[src/rtl/lcd_ddram_reader_pkg.sv]
// Shared constants and FSM state type for the HD44780 DDRAM read-back path.
// The 9-bit slot packing matches the text writer, so a written frame reads back bit-identical.
package lcd_ddram_reader_pkg;

  localparam logic [7:0] SET_DDRAM  = 8'h80;
  localparam logic [7:0] LINE0_BASE = 8'h00;
  localparam logic [7:0] LINE1_BASE = 8'h40;

  localparam int SLOT_W   = 9;
  localparam int SLOT_N   = 80;
  localparam int LINE_LEN = 40;
  localparam int FRAME_W  = SLOT_W * SLOT_N;

  typedef enum logic [2:0] {
    ST_IDLE,
    ST_SET_ADDR,
    ST_POLL_BF,
    ST_READ_CHAR,
    ST_NEXT,
    ST_FINISH
  } rd_state_e;

endpackage

[src/rtl/lcd_bus_cycle.sv]
// One HD44780 bus cycle: T_SU setup, T_EN enable-high, T_HOLD hold, then a one-cycle done pulse.
// Handshake: start is honoured only when no cycle is active; done pulses once per cycle, rdata is valid while done is high.
module lcd_bus_cycle #(
  parameter int T_SU   = 2,
  parameter int T_EN   = 16,
  parameter int T_HOLD = 2
) (
  input  logic       clk,
  input  logic       rst,
  input  logic       start,
  input  logic       rs,
  input  logic       rw,
  input  logic [7:0] wdata,
  output logic       done,
  output logic [7:0] rdata,
  input  logic [7:0] lcd_data_in,
  output logic       lcd_en,
  output logic       lcd_rs,
  output logic       lcd_rw,
  output logic [7:0] lcd_data_out,
  output logic       lcd_data_oe
);

  localparam int TOTAL = T_SU + T_EN + T_HOLD;
  localparam int CW    = $clog2(TOTAL + 1);
  localparam logic [CW-1:0] EN_FIRST = CW'(T_SU);
  localparam logic [CW-1:0] EN_LAST  = CW'(T_SU + T_EN - 1);
  localparam logic [CW-1:0] LAST     = CW'(TOTAL - 1);

  logic          active;
  logic [CW-1:0] cnt;

  // RS/RW/data are latched at start so they stay stable for the whole cycle.
  always_ff @(posedge clk) begin
    if (rst) begin
      active       <= 1'b0;
      cnt          <= '0;
      done         <= 1'b0;
      rdata        <= '0;
      lcd_rs       <= 1'b0;
      lcd_rw       <= 1'b0;
      lcd_data_out <= '0;
    end else begin
      done <= 1'b0;
      if (!active) begin
        if (start) begin
          active       <= 1'b1;
          cnt          <= '0;
          lcd_rs       <= rs;
          lcd_rw       <= rw;
          lcd_data_out <= rw ? 8'h00 : wdata;
        end
      end else begin
        if (cnt == EN_LAST) rdata <= lcd_data_in;
        if (cnt == LAST) begin
          active <= 1'b0;
          done   <= 1'b1;
        end else begin
          cnt <= cnt + 1'b1;
        end
      end
    end
  end

  assign lcd_en      = active && (cnt >= EN_FIRST) && (cnt <= EN_LAST);
  assign lcd_data_oe = active && !lcd_rw;

endmodule

[src/rtl/lcd_ddram_reader.sv]
// Reads the full 80-character DDRAM image of an HD44780 into a 720-bit frame,
// polling the busy flag before every character and aborting on a poll timeout.
module lcd_ddram_reader
  import lcd_ddram_reader_pkg::*;
#(
  parameter int T_SU       = 2,
  parameter int T_EN       = 16,
  parameter int T_HOLD     = 2,
  parameter int BF_TIMEOUT = 65535
) (
  input  logic               iCLK,
  input  logic               iRST,
  input  logic               iSTART,
  output logic               oBUSY,
  output logic               oDONE,
  output logic               oERR,
  output logic [FRAME_W-1:0] oFRAME,
  input  logic [7:0]         LCD_DATA_IN,
  output logic [7:0]         LCD_DATA_OUT,
  output logic               LCD_DATA_OE,
  output logic               LCD_RW,
  output logic               LCD_RS,
  output logic               LCD_EN,
  output rd_state_e          dbg_state
);

  localparam logic [16:0] POLL_LIMIT = 17'(BF_TIMEOUT);

  rd_state_e   state, state_next;
  logic [6:0]  k;
  logic [6:0]  k_inc;
  logic [7:0]  addr;
  logic [16:0] poll_cnt;
  logic        poll_last;
  logic        bus_pend;
  logic        bus_req;
  logic        bus_start;
  logic        bus_rs;
  logic        bus_rw;
  logic [7:0]  bus_wdata;
  logic        bus_done;
  logic [7:0]  bus_rdata;

  assign k_inc     = k + 7'd1;
  assign poll_last = (poll_cnt + 17'd1) >= POLL_LIMIT;

  lcd_bus_cycle #(
    .T_SU  (T_SU),
    .T_EN  (T_EN),
    .T_HOLD(T_HOLD)
  ) u_bus (
    .clk         (iCLK),
    .rst         (iRST),
    .start       (bus_start),
    .rs          (bus_rs),
    .rw          (bus_rw),
    .wdata       (bus_wdata),
    .done        (bus_done),
    .rdata       (bus_rdata),
    .lcd_data_in (LCD_DATA_IN),
    .lcd_en      (LCD_EN),
    .lcd_rs      (LCD_RS),
    .lcd_rw      (LCD_RW),
    .lcd_data_out(LCD_DATA_OUT),
    .lcd_data_oe (LCD_DATA_OE)
  );

  always_ff @(posedge iCLK) begin
    if (iRST) state <= ST_IDLE;
    else      state <= state_next;
  end

  always_comb begin
    state_next = state;
    unique case (state)
      ST_IDLE:      if (iSTART) state_next = ST_SET_ADDR;
      ST_SET_ADDR:  if (bus_done) state_next = ST_POLL_BF;
      ST_POLL_BF: begin
        if (bus_done) begin
          if (!bus_rdata[7])  state_next = ST_READ_CHAR;
          else if (poll_last) state_next = ST_FINISH;
        end
      end
      ST_READ_CHAR: if (bus_done) state_next = ST_NEXT;
      ST_NEXT: begin
        if (k_inc == 7'(LINE_LEN))    state_next = ST_SET_ADDR;
        else if (k_inc == 7'(SLOT_N)) state_next = ST_FINISH;
        else                          state_next = ST_POLL_BF;
      end
      ST_FINISH:    state_next = ST_IDLE;
      default:      state_next = ST_IDLE;
    endcase
  end

  // Each bus-using state launches exactly one bus cycle per visit; a repeated
  // POLL_BF visit relaunches because bus_pend drops with done.
  always_comb begin
    bus_req   = 1'b0;
    bus_rs    = 1'b0;
    bus_rw    = 1'b0;
    bus_wdata = 8'h00;
    case (state)
      ST_SET_ADDR: begin
        bus_req   = 1'b1;
        bus_wdata = SET_DDRAM | addr;
      end
      ST_POLL_BF: begin
        bus_req = 1'b1;
        bus_rw  = 1'b1;
      end
      ST_READ_CHAR: begin
        bus_req = 1'b1;
        bus_rs  = 1'b1;
        bus_rw  = 1'b1;
      end
      default: ;
    endcase
    bus_start = bus_req && !bus_pend;
    oBUSY     = (state != ST_IDLE) && (state != ST_FINISH);
    oDONE     = (state == ST_FINISH);
    dbg_state = state;
  end

  always_ff @(posedge iCLK) begin
    if (iRST) begin
      k        <= '0;
      addr     <= LINE0_BASE;
      poll_cnt <= '0;
      bus_pend <= 1'b0;
      oERR     <= 1'b0;
      oFRAME   <= '0;
    end else begin
      if (bus_start)     bus_pend <= 1'b1;
      else if (bus_done) bus_pend <= 1'b0;
      case (state)
        ST_IDLE: begin
          if (iSTART) begin
            oERR <= 1'b0;
            k    <= '0;
            addr <= LINE0_BASE;
          end
        end
        ST_POLL_BF: begin
          if (bus_done) begin
            poll_cnt <= poll_cnt + 17'd1;
            if (bus_rdata[7] && poll_last) oERR <= 1'b1;
          end
        end
        ST_READ_CHAR: begin
          if (bus_done) oFRAME[k*SLOT_W +: SLOT_W] <= {1'b1, bus_rdata};
        end
        ST_NEXT: begin
          k <= k_inc;
          if (k_inc == 7'(LINE_LEN)) addr <= LINE1_BASE;
        end
        default: ;
      endcase
      if (state_next == ST_POLL_BF && state != ST_POLL_BF) poll_cnt <= '0;
    end
  end

endmodule
[config.mk]
export PLATFORM = asap7
export DESIGN_NAME = lcd_ddram_reader
export DESIGN_NICKNAME = d
export VERILOG_FILES = /design/src/rtl/lcd_ddram_reader_pkg.sv /design/src/rtl/lcd_bus_cycle.sv /design/src/rtl/lcd_ddram_reader.sv
export SDC_FILE = /design/constraint.sdc
export NUM_CORES = 1
export LEC_CHECK = 0
export ABC_AREA = 1
export BUFFER_PORTS_ARGS = -buffer_cell BUFx2_ASAP7_75t_R
export CORE_MARGIN = 2
export CORE_UTILIZATION = 35
export CORNER = TC
export CTS_BUF_LIST = BUFx4_ASAP7_75t_R
export CTS_CLUSTER_DIAMETER = 15
export DETAILED_ROUTE_END_ITERATION = 10
export GPL_TIMING_DRIVEN = 0
export RECOVER_POWER = 100
export SLEW_MARGIN = 25
export SYNTH_ARGS = -nofsm -noshare
export SYNTH_HDL_FRONTEND = slang
export SYNTH_HIERARCHICAL = 1
export SYNTH_MINIMUM_KEEP_SIZE = 0
export SYNTH_SLANG_ARGS = --single-unit
[constraint.sdc]
# times in ps, capacitances in fF
create_clock -name iCLK -period 393 [get_ports iCLK]
set_clock_uncertainty 5 [all_clocks]
set_input_delay 78.6 -clock iCLK [delete_from_list [all_inputs] [get_ports iCLK]]
set_output_delay 78.6 -clock iCLK [all_outputs]
set_load 3 [all_outputs]
==> results by group, run 1 <==
Status
  – Outcome: complete, but fails checks
  – Failing checks: setup timing

Global routing
  – Vias in the first global route: 33800
  – First-pass GRT wire length: 26.6 mm
  – Largest net degree at the start of global routing: 17
  – Total GRT Usage: between 10% and 20%
  – Grt total ovfl: 0

Hold path
  – Hold Crit Class: in -> reg
  – Number of cells on the worst hold path: 5

Synth
  – Post-synth top area cell: DFFHQNx1
  – #FFs+latches synth: 775
  – Distinct cells, synth: 42
  – Syn Inst Count: roughly 3800
  – Synthesized cell area: roughly 480 µm²
  – Ys async rst share: 0%
  – Mean post-synth cell area: 0.126 µm²
  – Register area share after synthesis: 46.9%
  – Yosys warning count: 33
  – Ys flop type: DFFHQNx1
  – Synth area leaders: DFFHQNx1 47%, OA21x2 14%, INVx1 7.7%, AOI21x1 6.6%, AO21x1 4.5%
  – Top-area cell type share of the netlist area: 46.9%

Timing
  – Fin. max-slew vios: 0
  – Count of final setup violators: 42
  – Period Utilization, post-route: 103%
  – RSZ-0062 raised after global routing: yes
  – Max Clk Rate: 2470 MHz
  – Worst-margin pin slew: 151 ps
  – Final Hold Viols: 0
  – Final WS setup: -11.1 ps
  – Slew HR: between 50% and 60%
  – Fin crit period: 404 ps

Placement
  – Area post-placement: 547 µm²
  – Placed wire-length estimate: approximately 16 mm
  – Routability Congestion: 0.612
  – Port Buffers: around 750
  – Placed instance count: 4904

Worst setup path
  – Data required time of the worst path: 505 ps
  – Critical path class: reg -> reg
  – Startpoint types: flip-flop
  – Crit end category: flip-flop
  – Critical path depth: 11
  – CP max-delay cell: OR4x2
  – Largest stage delay, worst path: 64 ps
  – Number of buffers and inverters on the critical path: 5
  – Worst EP arrival: 516 ps
  – Worst-path fanout max: 10
  – R2R cell count: 11
  – CP Cell Sequence: BUFx2 -> INVx1 -> NOR2x2 -> AND3x4 -> INVx2 -> BUFx3 -> OR4x2 -> NOR2x2 -> INVx1 -> AO21x1 -> AOI21x1
  – Crit path max-delay family: simple AND/OR/NAND/NOR gates

Drt
  – WL M3: 9.21 mm
  – Wl on M2: 7.36 mm
  – DRC errors left: 0
  – WL final: 20.3 mm
  – Via-to-Cell Ratio: 7.69
  – Iteration-0 DRC Markers: 658
  – Via count: 40300
  – Number of detailed-route iterations in the first pass: 4
  – M4 WL: 2.89 mm
  – Antenna Nets Post-Route: 0
  – WL per Instance: slightly below 4 µm

Clock tree
  – Skew-Pair Late Insertion Delay: 139 ps
  – Max clock buf depth: 3
  – CTS Buf Count: between 100 and 150
  – Root Buffer: BUFx4
  – Clk pin slew, worst setup/hold paths: between 15 and 20 ps
  – H-tree depth: 4
  – Num Clock Sinks: approximately 780
  – CTS tree: built

Power
  – Pwr Density: 7600 nW/µm²
  – P_sw: 1.04 mW
  – Peak VDD IR: 2940 µV
  – Static Leak: 627 nW
  – Switching Share: 23.5%
  – Int Pwr: 3.40 mW
  – Register share of total power: 52.8%
  – Clock network fraction of total power: 43.2%
  – Logic pwr share: roughly 3.9%

Floorplanning
  – Core Box Area: 1360 µm²
  – Initial Util: around 35%
  – Die Area: 1690 µm²
  – Chip Height: 41.1 µm
  – Io pins: 749
  – Die Span X: 41.1 µm
  – Cell row count: about 140

Finish
  – Ant diodes: 0
  – Share of cells above drive strength 1: a little under half
  – Nets: 4817
  – Fin cells: approximately 5200
  – Area delta synth->final: 21.2%
  – Fill cells: a little over 7000
  – Post-route cell area: 584 µm²

Job
  – Max-cap violations: 0
[state kept, by name (all words and copies together) (netlist names), 3 cells and up]
signal,count
dbg_state,3
k,7
u_bus/lcd_data_out,8
poll_cnt,17
oFRAME,720
u_bus/cnt,5
u_bus/rdata,8
[final cells by class]
type	instances	area, µm²	area share [%]
Timing Repair inverter	1	0.0583	0.00998
Clock buffer	214	21.8	3.74
Inverter	895	40.5	6.94
Tie cell	6	0.262	0.0449
Buffer	191	16.4	2.80
Timing Repair Buffer	842	63.5	10.9
Clock inverter	30	2.65	0.454
Multi-Input combinational cell	1951	203	34.8
Sequential cell	775	226	38.7
Tap cell	341	9.94	1.70
[layer usage]
metal | up-vias | part of all wire, % | track usage [%]
M1 | 14100 | - | -
M2 | 22300 | 36 | 29.4
M3 | 3171 | 45 | 26.6
M4 | 729 | 14 | 8.04
M5 | 30 | 4.1 | 3.57
M6 | 6 | 0.24 | 0.193
M7 | - | 0.029 | 0
[per-stage QoR]
step / power, mW / setup WS (ps) / util [%] / TNS (ps) / hold slack [ps]
final: 4.44 / -11.1 / 43.0 / -130 / 16.9
after detailed placement: 2.60 / -85.4 / 40.2 / -18340 / 47.8
after floorplan: 2.55 / 14.0 / - / 0 / 46.3
after CTS: 4.43 / -14.6 / 42.7 / -16.1 / 5.96
after global routing: 4.53 / -27.9 / 43.0 / -624 / 2.59
after global placement: 2.60 / -87.3 / 40.2 / -18038 / 47.4
[final timing paths]
check | start | endpoint | slack [ps]
max reg2reg | dbg_state[2]$_SDFF_PP0_ | oFRAME[87]$_SDFFE_PP0P_ | -11
max | dbg_state[2]$_SDFF_PP0_ | oFRAME[87]$_SDFFE_PP0P_ | -11
min | iSTART | dbg_state[0]$_SDFF_PP0_ | 17
min reg2reg | oFRAME[650]$_SDFFE_PP0P_ | oFRAME[650]$_SDFFE_PP0P_ | 48
[what timing repair did]
item | in CTS | in global routing
endpoints found under the hold margin | 23 | 0
hold buffers | 38 | 0
pin swaps | 17 | 11
cloned | 5 | 0
gates resized for setup | 86 | 50
setup buffers | 34 | 22
endpoints found under the setup margin | 636 | 207
[cells by family after synthesis]
group	after synthesis	share of synthesized area, %
buffers and inverters	1087	11.6
XOR/XNOR	12	0.399
other	1	0.00907
AND/OR/NAND/NOR	619	12.4
flip-flops	775	46.9
AO/OA/AOI/OAI	1317	28.7
[power groups by stage]
stage                     sequential [mW]  combinational (mW)  clock (mW)
after floorplan                      2.43               0.123           0
after global placement               2.43               0.165           0
after detailed placement             2.43               0.166           0
after CTS                            2.35               0.172        1.91
after global routing                 2.34               0.180        2.00
final                                2.34               0.175        1.92
[cell usage in the layout (no fill, tap or decap), types with 4 or more instances in the layout]
cell | synthesis | layout
BUFx2 | 151 | 921
INVx1 | 844 | 825
DFFHQNx1 | 775 | 770
OA21x2 | 651 | 651
AOI21x1 | 272 | 272
AO21x1 | 246 | 245
BUFx4 | 0 | 214
NAND2x1 | 159 | 144
AND3x1 | 116 | 106
NOR2x1 | 120 | 99
OA211x2 | 76 | 76
BUFx3 | 23 | 71
AND2x2 | 69 | 69
INVx2 | 47 | 67
NAND2x2 | 24 | 42
OR3x1 | 42 | 41
OAI21x1 | 38 | 38
NOR2x2 | 10 | 31
BUFx6f | 7 | 26
AOI211x1 | 22 | 22
INVx3 | 1 | 20
AND4x1 | 19 | 18
NOR3x1 | 18 | 18
AND3x2 | 2 | 11
AND2x4 | 11 | 11
OR4x1 | 12 | 10
AO32x1 | 10 | 10
XOR2x2 | 10 | 10
NAND3x1 | 11 | 9
BUFx4f | 4 | 7
INVx4 | 3 | 6
TIELOx1 | 1 | 6
BUFx12f | 3 | 5
DFFHQNx2 | 0 | 5
AND3x4 | 3 | 4
INVx5 | 0 | 4
[cell usage after synthesis (4+ instances only)]
| cell | count |
|---|---|
| BUFx4f | 4 |
| NAND3x1 | 11 |
| OAI21x1 | 38 |
| INVx1 | 844 |
| XOR2x2 | 10 |
| AND2x2 | 69 |
| AOI21x1 | 272 |
| DFFHQNx1 | 775 |
| AND2x4 | 11 |
| NAND2x2 | 24 |
| AO21x1 | 246 |
| NOR3x1 | 18 |
| OR3x1 | 42 |
| OR4x1 | 12 |
| NAND2x1 | 159 |
| NOR2x1 | 120 |
| NOR2x2 | 10 |
| OA211x2 | 76 |
| OA21x2 | 651 |
| BUFx6f | 7 |
| AND3x1 | 116 |
| AOI211x1 | 22 |
| BUFx3 | 23 |
| BUFx2 | 151 |
| AND4x1 | 19 |
| INVx2 | 47 |
| AO32x1 | 10 |
[worst register-to-register path, stage delays in order (launching register included)]
cell and delay [ps]:
DFFHQNx1 51, BUFx2 27, INVx1 25, NOR2x2 24
AND3x4 36, INVx2 18, BUFx3 34, OR4x2 65
NOR2x2 40, INVx1 22, AO21x1 28, AOI21x1 13
Note: power is estimated with default switching activity, not from simulation.
==> inputs of run 2 (changes only) <==
--- a/config.mk
+++ b/config.mk
@@ -15,6 +15,7 @@
 export DETAILED_ROUTE_END_ITERATION = 10
 export GPL_TIMING_DRIVEN = 0
 export RECOVER_POWER = 100
+export SETUP_SLACK_MARGIN = 10.0
 export SLEW_MARGIN = 25
 export SYNTH_ARGS = -nofsm -noshare
 export SYNTH_HDL_FRONTEND = slang
==> run 2 against run 1 <==
- the flow still finishes with violations (setup timing)
- non-clock buffer count rose by 79
- count of clock-buffer cells in the layout did not move
- die area did not move
- fmax rose by 1.1%
- register-to-register slack improved by 6 ps
- sequential share of layout area fell by 0.95 points
- global-route usage rose by 0.10 points
- critical path depth fell by 6
- largest power group unchanged
==> results by group, run 2 (synthesis gave the netlist of run 1 again) <==
Worst setup path
  – Critical path depth: 5
  – Largest stage delay, worst path: 66 ps
  – Critical path class: reg -> out
  – CP Cell Sequence: INVx2 -> NOR2x1 -> AO21x1 -> AND2x2 -> BUFx6f
  – Data required time of the worst path: 309 ps
  – Startpoint types: flip-flop
  – Worst-path fanout max: 6
  – Crit path max-delay family: flip-flops
  – Crit end category: primary output
  – CP max-delay cell: DFFHQNx1
  – Worst EP arrival: 316 ps
  – Number of buffers and inverters on the critical path: 2
  – R2R cell count: 11

Finish
  – Top flop regs: oFRAME: 720 flops, poll_cnt: 17 flops
  – Fill cells: 7198
  – Most frequent cells in the layout: 906 x BUFx2, 816 x INVx1, 771 x DFFHQNx1
  – Ant diodes: 0
  – Leading cell type in the layout, fill and taps excluded: BUFx2
  – Max reg flops: between 700 and 800
  – Most flop-heavy register: oFRAME
  – Area of the multi-input gates: 206 µm²
  – Fin cells: 5341
  – Area delta synth->final: 24.2%
  – Post-route cell area: 599 µm²
  – Nets: between 4000 and 5000
  – FF+latch area: 226 µm²
  – Share of cells above drive strength 1: 47.8%
  – Final core occ: 44.0%

Power
  – Peak VDD IR: just under 3000 µV
  – Static Leak: roughly 660 nW
  – Power consumption: 4.44 mW
  – Pwr Density: about 7400 nW/µm²

Timing
  – Final Hold Viols: 0
  – Max Clk Rate: between 2000 and 3000 MHz
  – RSZ-0062 raised after global routing: yes
  – Final WS setup: -6.78 ps
  – Count of final setup violators: 7
  – Slew HR: a little over half
  – Fin crit period: 400 ps
  – Worst-margin pin slew: approximately 150 ps
  – Period Utilization, post-route: 102%
  – Setup TNS: -20.7 ps
  – Fin. max-slew vios: 0

Global routing
  – Grt total ovfl: 0
  – Vias in the first global route: 34000
  – Total GRT Usage: 13.9%
  – First-pass GRT wire length: 26.8 mm
  – Largest net degree at the start of global routing: 18

Drt
  – Via-to-Cell Ratio: 7.67
  – WL per Instance: about 3.9 µm
  – WL final: 20.8 mm
  – Antenna Nets Post-Route: 0
  – Iteration-0 DRC Markers: between 700 and 800
  – DRC errors left: 0
  – Via count: roughly 41000
  – Number of detailed-route iterations in the first pass: 4

Clock tree
  – H-tree depth: 4
  – CTS Buf Count: 143
  – Skew-Pair Late Insertion Delay: 140 ps
  – Num Clock Sinks: 775
  – Root Buffer: BUFx4
  – Clk pin slew, worst setup/hold paths: 18 ps
  – CTS tree: built
  – Max clock buf depth: 3

Placement
  – Routability Congestion: 0.612
  – Port Buffers: 747
  – Placed instance count: approximately 5000
  – Placed wire-length estimate: between 15 and 20 mm
  – Area post-placement: roughly 550 µm²

Hold path
  – Number of cells on the worst hold path: 5
  – Hold Crit Class: in -> reg

Floorplanning
  – Die Span X: 41.1 µm
  – Die Area: 1690 µm²
  – Core Box Area: 1360 µm²
  – Chip Height: 41.1 µm
  – Io pins: 749
  – Initial Util: 35.4%
  – Cell row count: 136

Status
  – Outcome: complete, but fails checks
  – Failing checks: setup timing

Job
  – Max-cap violations: 0
run 2: cell type report:
class                   instances  area share, %
repair buffers                922           12.1
multi-input cells            1965           34.4
flip-flops and latches        775           37.7
clock buffers                 214           3.65
plain buffers                 190           3.07
well taps                     341           1.66
tie cells                       6         0.0438
inverters                     895           6.87
repair inverters                3         0.0389
clock inverters                30          0.443
run 2: stage by stage:
stage               hold slack (ps)  setup slack (ps)
floorplan                      46.3              14.0
global placement               47.4             -87.3
detailed placement             47.8             -85.4
CTS                            5.75             -14.6
global route                   3.34             -29.9
finish                         17.8             -6.78
run 2: final timing paths:
| kind | from | end | slack [ps] |
|---|---|---|---|
| worst min register to register | oFRAME[650]$_SDFFE_PP0P_ | oFRAME[650]$_SDFFE_PP0P_ | 48 |
| worst min-delay path | iSTART | dbg_state[0]$_SDFF_PP0_ | 18 |
| worst max register to register | dbg_state[2]$_SDFF_PP0_ | oFRAME[85]$_SDFFE_PP0P_ | -5 |
| worst max-delay path | u_bus/cnt[4]$_SDFFE_PP0P_ | LCD_EN | -7 |
run 2: power by group:
part	switching (mW)	total, mW	internal (mW)
clock	0.933	1.92	0.988
combinational	0.108	0.176	0.0670
sequential	0.00348	2.34	2.34
total	1.04	4.44	3.40
run 2: worst register-to-register path, stage delays in order (launching register included):
cell and delay, ps:
DFFHQNx1 51, BUFx2 23, INVx1 22, NOR2x2 24
AND3x4 36, INVx2 18, BUFx3 35, OR4x2 62
BUFx3 30, NOR2x2 23, OA21x2 31, OA21x2 21
run 2: routing by layer:
metal | up-vias | wire [µm] | track usage [%]
M5 | 24 | 876 | 3.61
M2 | 22700 | 7490 | 29.5
M6 | 4 | 36 | 0.193
M4 | 750 | 2980 | 8.03
M3 | 3192 | 9420 | 26.9
M1 | 14300 | - | -
M7 | - | 9 | 0
run 2: timing repair:
action                     in CTS  in global routing
gates resized for setup       148                170
pin swaps                      28                 43
gates cloned                   11                 17
setup endpoints to repair     688                368
hold buffers                   38                  0
hold endpoints to repair       23                  0
setup buffers                  45                 84
==> inputs of run 3 (changes only) <==
--- a/config.mk
+++ b/config.mk
@@ -6,13 +6,14 @@
 export NUM_CORES = 1
 export LEC_CHECK = 0
 export ABC_AREA = 1
-export BUFFER_PORTS_ARGS = -buffer_cell BUFx2_ASAP7_75t_R
+export BUFFER_PORTS_ARGS = -buffer_cell BUFx4_ASAP7_75t_R
 export CORE_MARGIN = 2
 export CORE_UTILIZATION = 35
 export CORNER = TC
 export CTS_BUF_LIST = BUFx4_ASAP7_75t_R
 export CTS_CLUSTER_DIAMETER = 15
 export DETAILED_ROUTE_END_ITERATION = 10
+export GPL_ROUTABILITY_DRIVEN = 0
 export GPL_TIMING_DRIVEN = 0
 export RECOVER_POWER = 100
 export SETUP_SLACK_MARGIN = 10.0
==> constraint.sdc (replaced) <==
# times in ps, capacitances in fF
create_clock -name iCLK -period 410 [get_ports iCLK]
set_clock_uncertainty 5 [all_clocks]
set_input_delay 82 -clock iCLK [delete_from_list [all_inputs] [get_ports iCLK]]
set_output_delay 82 -clock iCLK [all_outputs]
set_load 3 [all_outputs]
==> run 3 against run 2 <==
- the flow still finishes with violations (setup timing)
- worst setup slack improved by 0.52 ps
- flip-flop and latch count unchanged
- global-route usage decreased by 0.069 points
- die area unchanged
- largest cell class unchanged
- highest routed layer unchanged
==> results by group, run 3 (synthesis gave the netlist of run 1 again) <==
Status
  – Outcome: complete, but fails checks
  – Failing checks: setup timing

Finish
  – Most flop-heavy register: oFRAME
  – Top flop regs: oFRAME: 720 flops, poll_cnt: 17 flops
  – Leading cell type in the layout, fill and taps excluded: BUFx4
  – Area delta synth->final: 24.1%
  – Most frequent cells in the layout: 956 x BUFx4, 840 x INVx1, 772 x DFFHQNx1
  – Share of cells above drive strength 1: 44.7%
  – Fill cells: 7244
  – Ant diodes: 0
  – Nets: 4802
  – Max reg flops: 720
  – Post-route cell area: 598 µm²

Floorplanning
  – Chip Height: 41.1 µm
  – Cell row count: around 140
  – Core Box Area: 1360 µm²
  – Die Span X: 41.1 µm
  – Io pins: 749
  – Initial Util: between 30 and 40%
  – Die Area: 1690 µm²

Drt
  – Antenna Nets Post-Route: 0
  – WL per Instance: 3.90 µm
  – Iteration-0 DRC Markers: 737
  – WL final: 20.4 mm
  – Via count: 40200
  – Number of detailed-route iterations in the first pass: 4
  – DRC errors left: 0
  – Via-to-Cell Ratio: 7.70

Global routing
  – Total GRT Usage: 13.8%
  – Grt total ovfl: 0
  – Vias in the first global route: 33600
  – Largest net degree at the start of global routing: 17
  – First-pass GRT wire length: around 27 mm

Placement
  – Placed wire-length estimate: ~16 mm
  – Area post-placement: 568 µm²
  – Port Buffers: 747

Worst setup path
  – Worst-path fanout max: 10
  – Critical path class: reg -> reg
  – Crit end category: flip-flop
  – CP max-delay cell: DFFHQNx1
  – Worst EP arrival: 523 ps
  – CP Cell Sequence: AND3x4 -> AND3x4 -> NAND2x2 -> NOR2x1 -> BUFx4f -> NOR2x2 -> INVx1 -> BUFx3 -> AO21x1 -> AOI21x1
  – Data required time of the worst path: roughly 520 ps
  – Startpoint types: flip-flop
  – Largest stage delay, worst path: 64 ps
  – Critical Path Most Common Cell: AND3x4

Timing
  – RSZ-0062 raised after global routing: yes
  – Slew HR: between 40 and 50%
  – Final WS setup: -6.26 ps
  – Setup TNS: -65.5 ps
  – Count of final setup violators: 27
  – Period Utilization, post-route: 102%
  – Fin. max-slew vios: 0
  – Max Clk Rate: 2400 MHz
  – Worst-margin pin slew: around 190 ps
  – Fin crit period: about 420 ps
  – Final Hold Viols: 0

Power
  – Pwr Density: 7020 nW/µm²
  – Peak VDD IR: 2560 µV
  – Power consumption: 4.20 mW
  – Static Leak: between 600 and 700 nW

Clock tree
  – CTS Buf Count: 142
  – Root Buffer: BUFx4
  – CTS tree: built
  – Skew-Pair Late Insertion Delay: 132 ps
  – Num Clock Sinks: between 700 and 800
  – H-tree depth: 4
  – Max clock buf depth: 3
  – Clk pin slew, worst setup/hold paths: 16 ps

Job
  – Max-cap violations: 0

Hold path
  – Hold Crit Class: in -> reg
-- run 3: cell types whose count changed in the layout (fill, tap and decap cells not counted), sizes merged --
cell	previous run	this run
BUF	1326	1227
INV	926	917
AND2	87	81
NOR2	134	130
CKINVDC	2	0
NAND2	189	188
-- run 3: final cells by class --
class | instances | area [µm²] | area share (%)
buffer | 191 | 15.4 | 2.58
clock buffer | 210 | 21.4 | 3.58
clock inverter | 22 | 1.46 | 0.244
inverter | 895 | 40.2 | 6.72
multi-input combinational | 1954 | 201 | 33.6
sequential | 775 | 226 | 37.8
tap | 341 | 9.94 | 1.66
tie | 6 | 0.262 | 0.0439
timing repair buffer | 826 | 82.6 | 13.8
-- run 3: timing repair --
action,CTS,global route
hold buffers,28,1
setup buffers,29,20
resized for setup,73,58
endpoints found under the hold margin,14,1
pin swaps,13,21
gates cloned,3,4
endpoints found under the setup margin,561,159
-- run 3: critical path, delay by kind of cell (launching register included) --
| kind | cells | cell delay (ps) |
|---|---|---|
| AO/OA/AOI/OAI | 2 | 42 |
| flip-flops | 1 | 64 |
| AND/OR/NAND/NOR | 5 | 145 |
| buffers and inverters | 3 | 132 |
-- run 3: routing by layer --
metal / GRT usage [%] / wire [µm] / share of wire (%)
M2: 29.6 / 7410 / 36
M3: 26.7 / 9230 / 45
M4: 8.08 / 2850 / 14
M5: 3.54 / 832 / 4.1
M6: 0 / 9 / 0.044
M7: 0.0652 / 18 / 0.088
-- run 3: where the power goes --
part | switching (mW) | leakage (nW) | total [mW] | internal (mW)
Clock | 0.861 | 26.5 | 1.78 | 0.920
Combinational | 0.103 | 487 | 0.170 | 0.0669
Sequential | 0.00347 | 170 | 2.25 | 2.24
-- run 3: worst paths after layout --
check | from | endpoint | slack [ps] | depth (start not counted)
max | k[2]$_SDFFE_PP0P_ | oFRAME[223]$_SDFFE_PP0P_ | -6 | 10
min | iRST | u_bus/cnt[4]$_SDFFE_PP0P_ | 21 | 5
max reg2reg | k[2]$_SDFFE_PP0P_ | oFRAME[223]$_SDFFE_PP0P_ | -6 | 10
min reg2reg | u_bus/rdata[2]$_SDFFE_PP0P_ | u_bus/rdata[2]$_SDFFE_PP0P_ | 48 | 1
-- run 3: metrics by stage --
step / std cells / setup slack (ps) / utilization, % / hold slack [ps]
2_1_floorplan: 3816 / 31.0 / - / 46.3
6_report: 5220 / -6.26 / 44.0 / 21.4
3_5_place_dp: 4904 / -78.7 / 41.8 / 47.9
5_1_grt: 5220 / -10.6 / 44.0 / 5.44
4_1_cts: 5196 / 1.15 / 44.0 / 0.543
3_3_place_gp: 4904 / -78.7 / 41.8 / 47.3
